## src/rtl/sync_fifo_param_if.sv

```systemverilog
// Handshake and status bundle for sync_fifo_param: master drives requests, slave is the FIFO.
interface sync_fifo_param_if #(
  parameter int unsigned DATA_W = 140,
  parameter int unsigned DEPTH  = 16
);
  localparam int unsigned CW = $clog2(DEPTH) + 1;

  logic              fifo_w_enable;
  logic [DATA_W-1:0] data_to_fifo;
  logic              fifo_r_enable;
  logic              err_clr;
  logic [DATA_W-1:0] data_from_fifo;
  logic              fifo_empty;
  logic              fifo_full;
  logic              fifo_almost_full;
  logic              fifo_almost_empty;
  logic [CW-1:0]     fifo_count;
  logic              fifo_overflow;
  logic              fifo_underflow;

  modport master (
    output fifo_w_enable, data_to_fifo, fifo_r_enable, err_clr,
    input  data_from_fifo, fifo_empty, fifo_full, fifo_almost_full, fifo_almost_empty,
    input  fifo_count, fifo_overflow, fifo_underflow
  );

  modport slave (
    input  fifo_w_enable, data_to_fifo, fifo_r_enable, err_clr,
    output data_from_fifo, fifo_empty, fifo_full, fifo_almost_full, fifo_almost_empty,
    output fifo_count, fifo_overflow, fifo_underflow
  );
endinterface

```

## src/rtl/sync_fifo_param.sv

```systemverilog
// Single-clock parametrised FIFO with count, almost flags and sticky error flags.
// Define SYNC_FIFO_FWFT_EN for first-word-fall-through reads; default is registered reads.
module sync_fifo_param #(
  parameter int unsigned DATA_W    = 140,
  parameter int unsigned DEPTH     = 16,
  parameter int unsigned AF_THRESH = 14,
  parameter int unsigned AE_THRESH = 2
) (
  input logic             clk_in,
  input logic             rst,
  sync_fifo_param_if.slave bus
);
  localparam int unsigned AW = $clog2(DEPTH);
  localparam int unsigned PW = AW + 1;
  localparam logic [PW-1:0] AF_LVL = PW'(AF_THRESH);
  localparam logic [PW-1:0] AE_LVL = PW'(AE_THRESH);

  logic [DATA_W-1:0] r_mem [DEPTH];
  logic [PW-1:0]     r_wr_ptr, r_rd_ptr, r_count;
  logic              r_empty, r_full, r_af, r_ae, r_ovf, r_udf;

  logic              w_wr_ok, w_rd_ok, w_ovf_set, w_udf_set;
  logic [PW-1:0]     w_wr_ptr_nxt, w_rd_ptr_nxt, w_count_nxt;

  always_comb begin
    // An empty FIFO is never readable, even with a same-cycle write.
    w_rd_ok      = bus.fifo_r_enable && !r_empty;
    w_wr_ok      = bus.fifo_w_enable && (!r_full || w_rd_ok);
    w_ovf_set    = bus.fifo_w_enable && r_full && !w_rd_ok;
    w_udf_set    = bus.fifo_r_enable && r_empty;
    w_wr_ptr_nxt = w_wr_ok ? r_wr_ptr + PW'(1) : r_wr_ptr;
    w_rd_ptr_nxt = w_rd_ok ? r_rd_ptr + PW'(1) : r_rd_ptr;
    w_count_nxt  = r_count;
    case ({w_wr_ok, w_rd_ok})
      2'b10:   w_count_nxt = r_count + PW'(1);
      2'b01:   w_count_nxt = r_count - PW'(1);
      default: w_count_nxt = r_count;
    endcase
  end

  always_ff @(posedge clk_in or posedge rst) begin
    if (rst) begin
      r_wr_ptr <= '0;
      r_rd_ptr <= '0;
      r_count  <= '0;
      r_empty  <= 1'b1;
      r_full   <= 1'b0;
      r_af     <= 1'b0;
      r_ae     <= 1'b1;
      r_ovf    <= 1'b0;
      r_udf    <= 1'b0;
    end else begin
      r_wr_ptr <= w_wr_ptr_nxt;
      r_rd_ptr <= w_rd_ptr_nxt;
      r_count  <= w_count_nxt;
      r_empty  <= (w_wr_ptr_nxt == w_rd_ptr_nxt);
      // Full: same index, opposite wrap bit.
      r_full   <= (w_wr_ptr_nxt[AW-1:0] == w_rd_ptr_nxt[AW-1:0]) &&
                  (w_wr_ptr_nxt[AW] != w_rd_ptr_nxt[AW]);
      r_af     <= (w_count_nxt >= AF_LVL);
      r_ae     <= (w_count_nxt <= AE_LVL);
      r_ovf    <= w_ovf_set || (r_ovf && !bus.err_clr);
      r_udf    <= w_udf_set || (r_udf && !bus.err_clr);
    end
  end

  always_ff @(posedge clk_in) begin
    if (w_wr_ok) begin
      r_mem[r_wr_ptr[AW-1:0]] <= bus.data_to_fifo;
    end
  end

`ifdef SYNC_FIFO_FWFT_EN
  assign bus.data_from_fifo = r_empty ? '0 : r_mem[r_rd_ptr[AW-1:0]];
`else
  logic [DATA_W-1:0] r_dout;

  always_ff @(posedge clk_in or posedge rst) begin
    if (rst) begin
      r_dout <= '0;
    end else if (w_rd_ok) begin
      r_dout <= r_mem[r_rd_ptr[AW-1:0]];
    end
  end

  assign bus.data_from_fifo = r_dout;
`endif

  assign bus.fifo_empty        = r_empty;
  assign bus.fifo_full         = r_full;
  assign bus.fifo_almost_full  = r_af;
  assign bus.fifo_almost_empty = r_ae;
  assign bus.fifo_count        = r_count;
  assign bus.fifo_overflow     = r_ovf;
  assign bus.fifo_underflow    = r_udf;
endmodule

```

## src/flat_wrapper.sv

```systemverilog
// flat-port wrapper written by rule: the top's interface ports become plain ports
module sync_fifo_param_flat 
#(
  parameter int unsigned DATA_W    = 140,
  parameter int unsigned DEPTH     = 16,
  parameter int unsigned AF_THRESH = 14,
  parameter int unsigned AE_THRESH = 2
)
  (clk_in, rst, bus_fifo_w_enable, bus_data_to_fifo, bus_fifo_r_enable, bus_err_clr, bus_data_from_fifo, bus_fifo_empty, bus_fifo_full, bus_fifo_almost_full, bus_fifo_almost_empty, bus_fifo_count, bus_fifo_overflow, bus_fifo_underflow);
  sync_fifo_param_if #(.DATA_W(DATA_W), .DEPTH(DEPTH)) bus_i ();
  input logic clk_in;
  input logic rst;
  input wire logic [$bits(bus_i.fifo_w_enable)-1:0] bus_fifo_w_enable;
  input wire logic [$bits(bus_i.data_to_fifo)-1:0] bus_data_to_fifo;
  input wire logic [$bits(bus_i.fifo_r_enable)-1:0] bus_fifo_r_enable;
  input wire logic [$bits(bus_i.err_clr)-1:0] bus_err_clr;
  output wire logic [$bits(bus_i.data_from_fifo)-1:0] bus_data_from_fifo;
  output wire logic [$bits(bus_i.fifo_empty)-1:0] bus_fifo_empty;
  output wire logic [$bits(bus_i.fifo_full)-1:0] bus_fifo_full;
  output wire logic [$bits(bus_i.fifo_almost_full)-1:0] bus_fifo_almost_full;
  output wire logic [$bits(bus_i.fifo_almost_empty)-1:0] bus_fifo_almost_empty;
  output wire logic [$bits(bus_i.fifo_count)-1:0] bus_fifo_count;
  output wire logic [$bits(bus_i.fifo_overflow)-1:0] bus_fifo_overflow;
  output wire logic [$bits(bus_i.fifo_underflow)-1:0] bus_fifo_underflow;
  assign bus_i.fifo_w_enable = bus_fifo_w_enable;
  assign bus_i.data_to_fifo = bus_data_to_fifo;
  assign bus_i.fifo_r_enable = bus_fifo_r_enable;
  assign bus_i.err_clr = bus_err_clr;
  assign bus_data_from_fifo = bus_i.data_from_fifo;
  assign bus_fifo_empty = bus_i.fifo_empty;
  assign bus_fifo_full = bus_i.fifo_full;
  assign bus_fifo_almost_full = bus_i.fifo_almost_full;
  assign bus_fifo_almost_empty = bus_i.fifo_almost_empty;
  assign bus_fifo_count = bus_i.fifo_count;
  assign bus_fifo_overflow = bus_i.fifo_overflow;
  assign bus_fifo_underflow = bus_i.fifo_underflow;
  sync_fifo_param #(.DATA_W(DATA_W), .DEPTH(DEPTH), .AF_THRESH(AF_THRESH), .AE_THRESH(AE_THRESH)) u_core (.clk_in(clk_in), .rst(rst), .bus(bus_i));
endmodule
```

## config.mk

```make
export PLATFORM = ihp-sg13g2
export DESIGN_NAME = sync_fifo_param_flat
export DESIGN_NICKNAME = d
export VERILOG_FILES = /design/src/rtl/sync_fifo_param_if.sv /design/src/rtl/sync_fifo_param.sv /design/src/flat_wrapper.sv
export SDC_FILE = /design/constraint.sdc
export NUM_CORES = 2
export LEC_CHECK = 0
export ABC_CLOCK_PERIOD_IN_PS = 4600
export CAP_MARGIN = 20
export CORE_MARGIN = 20
export CORE_UTILIZATION = 36
export CTS_BUF_LIST = sg13g2_buf_16
export DETAILED_ROUTE_END_ITERATION = 7
export DONT_BUFFER_PORTS = 1
export GPL_ROUTABILITY_DRIVEN = 0
export GPL_TIMING_DRIVEN = 0
export SLEW_MARGIN = 5
export SYNTH_ARGS = -nofsm -noshare
export SYNTH_HDL_FRONTEND = slang
export SYNTH_SLANG_ARGS = --single-unit
```

## constraint.sdc

```tcl
create_clock -name clk_in -period 4.6 [get_ports clk_in]
set_input_delay 0.46 -clock clk_in [delete_from_list [all_inputs] [get_ports clk_in]]
set_output_delay 0.46 -clock clk_in [all_outputs]
set_load 0.01 [all_outputs]
```

==> summary.txt <==
Status
  • Outcome: finished, violations left
  • Failing checks: max-fanout violations

Global routing
  • Pin count of the biggest net entering global routing: 17
  • Total routing resource utilization after global routing: 0.1053
  • Grt total ovfl: 0
  • Initial antenna violation count: 67
  • Via count of the first global-routing pass: between 60k and 70k
  • Global-route wire length before repair: around 700000 µm

Clock tree
  • Number of clock buffers inserted by TritonCTS: between 300 and 400
  • Source-to-sink clock delay at the later pin of the worst-skew pair: between 0.4 and 0.5 ns
  • CTS tree: done
  • Number of buffers between clock root and the deepest sink: 4
  • H-tree levels: 6
  • Sink count of the clock tree: 2401
  • Clock edge transition at the registers on the reported setup and hold paths: approximately 0.020 ns
  • Number of setup buffers added after CTS: 0
  • Buffer cell driving the clock tree root: sg13g2_buf_16

Setup path
  • CP Data Required Time: 4.97 ns
  • Largest driver fanout on the critical path: 8
  • Kind of critical path: register to register
  • Sort of element at the end of the critical path: register
  • Arrival time at the worst endpoint: 3.51 ns
  • Startpoint type of the worst setup path: register

Yosys
  • Distinct cells, synth: 34
  • Share of the yosys chip area belonging to registers: 0.5989
  • Most frequent cell after synthesis: sg13g2_dfrbpq_1
  • Library cell occupying the most area in the post-synthesis netlist: sg13g2_dfrbpq_1
  • Number of synthesized register bits: around 2.4k
  • Top cells by count, synth: sg13g2_dfrbpq_1 (2401), sg13g2_mux2_1 (2240), sg13g2_mux4_1 (560), sg13g2_buf_1 (351), sg13g2_a22oi_1 (281)
  • Synthesized area divided by synthesized cell count: ~29 µm²
  • Area of the mapped netlist: about 200000 µm²
  • Post-synthesis cell count: 6680
  • Share of the synthesized area in the top cell type: 0.5989
  • Total of warnings raised by yosys: 1
  • Predominant post-synthesis flop cell: sg13g2_dfrbpq_1
  • Largest cells by area after synthesis: sg13g2_dfrbpq_1 (60%), sg13g2_mux2_1 (21%), sg13g2_mux4_1 (11%), sg13g2_buf_8 (1.7%), sg13g2_a22oi_1 (1.6%)

Final layout
  • Share of post-route cells with drive strength above 1: 0.08593
  • Area growth from synthesis to layout: 19.54%
  • Post-route design area: 234800 µm²
  • Total Nets Final: 10.04k

Floorplanning
  • Core area: about 540000 µm²
  • I/O Pins: between 200 and 300
  • Area enclosed by the die boundary: 606300 µm²
  • Initial core utilization: 0.3628
  • Number of tap cells added at floorplan: 0
  • Die boundary width: roughly 780 µm
  • Row count: approximately 190
  • Die boundary height: between 700 and 800 µm

Timing
  • Final-report max-slew violation count: 0
  • Final hold violations: 0
  • Final period utilization: 0.6831
  • Relative slew margins: 0.6329
  • Transition at the pin with the smallest max-transition slack: 0.9206 ns
  • Max Freq: about 320 MHz
  • Finish-stage setup viols: 0
  • Worst Skew: approximately 0.019 ns
  • Post-layout min period: between 3 and 4 ns
  • RSZ-0062 raised after global routing: no
  • PnR worst setup slack: 1.458 ns
  • Worst hold-check slack: roughly 0.24 ns
  • Pins over their fanout limit: 5
  • Setup_tns: 0 ns

Routing
  • Average routed wire per standard cell: a little over 50 µm
  • DRC violation count after routing: 0
  • Wirelength, routed: approximately 520000 µm
  • DRC violation total after the first TritonRoute iteration: ~3.8k
  • Number of nets with antenna violations after routing: 0
  • Average vias per placed instance: 6.551
  • Total vias in the final route: between 60k and 70k
  • Number of iterations in the first detailed-routing pass: 5

Pwr
  • Max VDD drop: just under 8 mV
  • PwrDens: roughly 380 nW/µm²
  • Standby leakage power: roughly 21000 nW

Flow run
  • Max-cap violations: 0

Place
  • Worst slack, placed: approximately 1.5 ns
  • DP HPWL: 393900 µm
  • Number of buffers added on ports: 0
  • Placement-stage cell area: about 220000 µm²

Hold path
  • Path category of the worst min-delay check: input pin to register
per-stage QoR:
step	cells	util	power, mW
6_report	9923	0.4337	88.86
5_1_grt	9918	0.4337	91.65
4_1_cts	9915	0.4336	88.76
3_5_place_dp	9520	0.4009	70.03
3_3_place_gp	8919	0.3928	67.84
2_1_floorplan	8919	-	61.25
per-layer routing:
| layer | GRT usage | wire (µm) | vias up |
|---|---|---|---|
| Metal5 | 0.0005993 | 917 | - |
| Metal4 | 0.005487 | 16210 | 88 |
| Metal3 | 0.1792 | 239900 | 1477 |
| Metal2 | 0.2414 | 258100 | 31760 |
| Metal1 | - | - | 31680 |
critical path, stage by stage (launching register included):
cell	delay [ns]
sg13g2_dfrbpq_1	0.19
sg13g2_buf_8	0.09
sg13g2_buf_8	0.07
sg13g2_buf_1	0.20
sg13g2_buf_4	0.22
sg13g2_buf_1	0.71
sg13g2_buf_2	0.31
sg13g2_buf_1	0.40
sg13g2_mux4_1	0.18
sg13g2_a22oi_1	0.06
sg13g2_a21oi_1	0.40
sg13g2_a21o_1	0.17
registers in the layout (all words and copies together), names as in the netlist:
signal and count:
u_core.bus.fifo_almost_full 1, u_core.bus.fifo_count 5, u_core.bus.fifo_overflow 1, u_core.bus.fifo_full 1, u_core.r_mem 2240, u_core.r_rd_ptr 5
u_core.r_wr_ptr 5, u_core.bus.fifo_empty 1, u_core.bus.fifo_underflow 1, u_core.bus.fifo_almost_empty 1, u_core.bus.data_from_fifo 140
cells by family after synthesis:
| family | share of synthesized area |
|---|---|
| AO/OA/AOI/OAI | 0.03188 |
| XOR/XNOR | 0.001700 |
| buffers and inverters | 0.04824 |
| flip-flops | 0.5989 |
| multiplexers | 0.3156 |
| other | 0.00003695 |
| AND/OR/NAND/NOR | 0.003695 |
final timing paths:
kind,startpoint,to,slack (ns),cells past startpoint
worst min-delay path,bus_data_to_fifo[103],u_core.r_mem[12][103],0.24,2
min in group asynchronous,rst,u_core.bus.data_from_fifo[17],1.00,3
worst min register to register,u_core.r_rd_ptr[4],u_core.r_rd_ptr[4],0.29,1
worst max-delay path,u_core.r_rd_ptr[1],u_core.bus.data_from_fifo[116],1.46,11
max in group asynchronous,rst,u_core.bus.data_from_fifo[25],2.45,7
worst max register to register,u_core.r_rd_ptr[1],u_core.bus.data_from_fifo[116],1.46,11
where the power goes:
| part | internal [mW] | switching, mW |
|---|---|---|
| sequential | 42.1 | 3.72 |
| combinational | 13.4 | 10.8 |
| clock | 12.3 | 6.56 |
| total | 67.8 | 21.1 |
area by class of cell:
cell class	count	area (µm²)
inverters	10	56.25
plain buffers	797	9419
flip-flops and latches	2401	117600
clock buffers	389	17650
diodes	8	43.55
clock inverters	3	23.59
multi-input cells	3471	69310
tie cells	2240	16260
repair buffers	604	4427
fillers	29830	306600
placed cells by master (no fill, tap or decap), types with 4 or more instances in the layout:
cell	netlist	routed
sg13g2_and2_1	6	6
sg13g2_nand4_1	6	6
sg13g2_buf_8	141	142
sg13g2_mux2_1	2240	2240
sg13g2_buf_16	0	389
sg13g2_tiehi	1	2240
sg13g2_a21oi_1	146	146
sg13g2_nand2_1	7	7
sg13g2_antennanp	0	8
sg13g2_nor2_2	4	4
sg13g2_nand3_1	5	5
sg13g2_xnor2_1	16	16
sg13g2_nor2_1	13	13
sg13g2_inv_1	9	10
sg13g2_xor2_1	7	7
sg13g2_nor2b_1	10	10
sg13g2_mux4_1	560	560
sg13g2_dfrbpq_1	2401	2401
sg13g2_a22oi_1	281	281
sg13g2_buf_1	351	951
sg13g2_buf_4	143	143
sg13g2_o21ai_1	6	6
sg13g2_buf_2	162	162
sg13g2_a21o_1	141	141
what timing repair did:
action                                  4_1_cts  5_1_grt
endpoints found under the hold margin         2        0
gates resized for setup                       0        0
hold buffers                                  3        0
endpoints found under the setup margin        0        0
No activity file was read; power rests on OpenSTA's default activity.
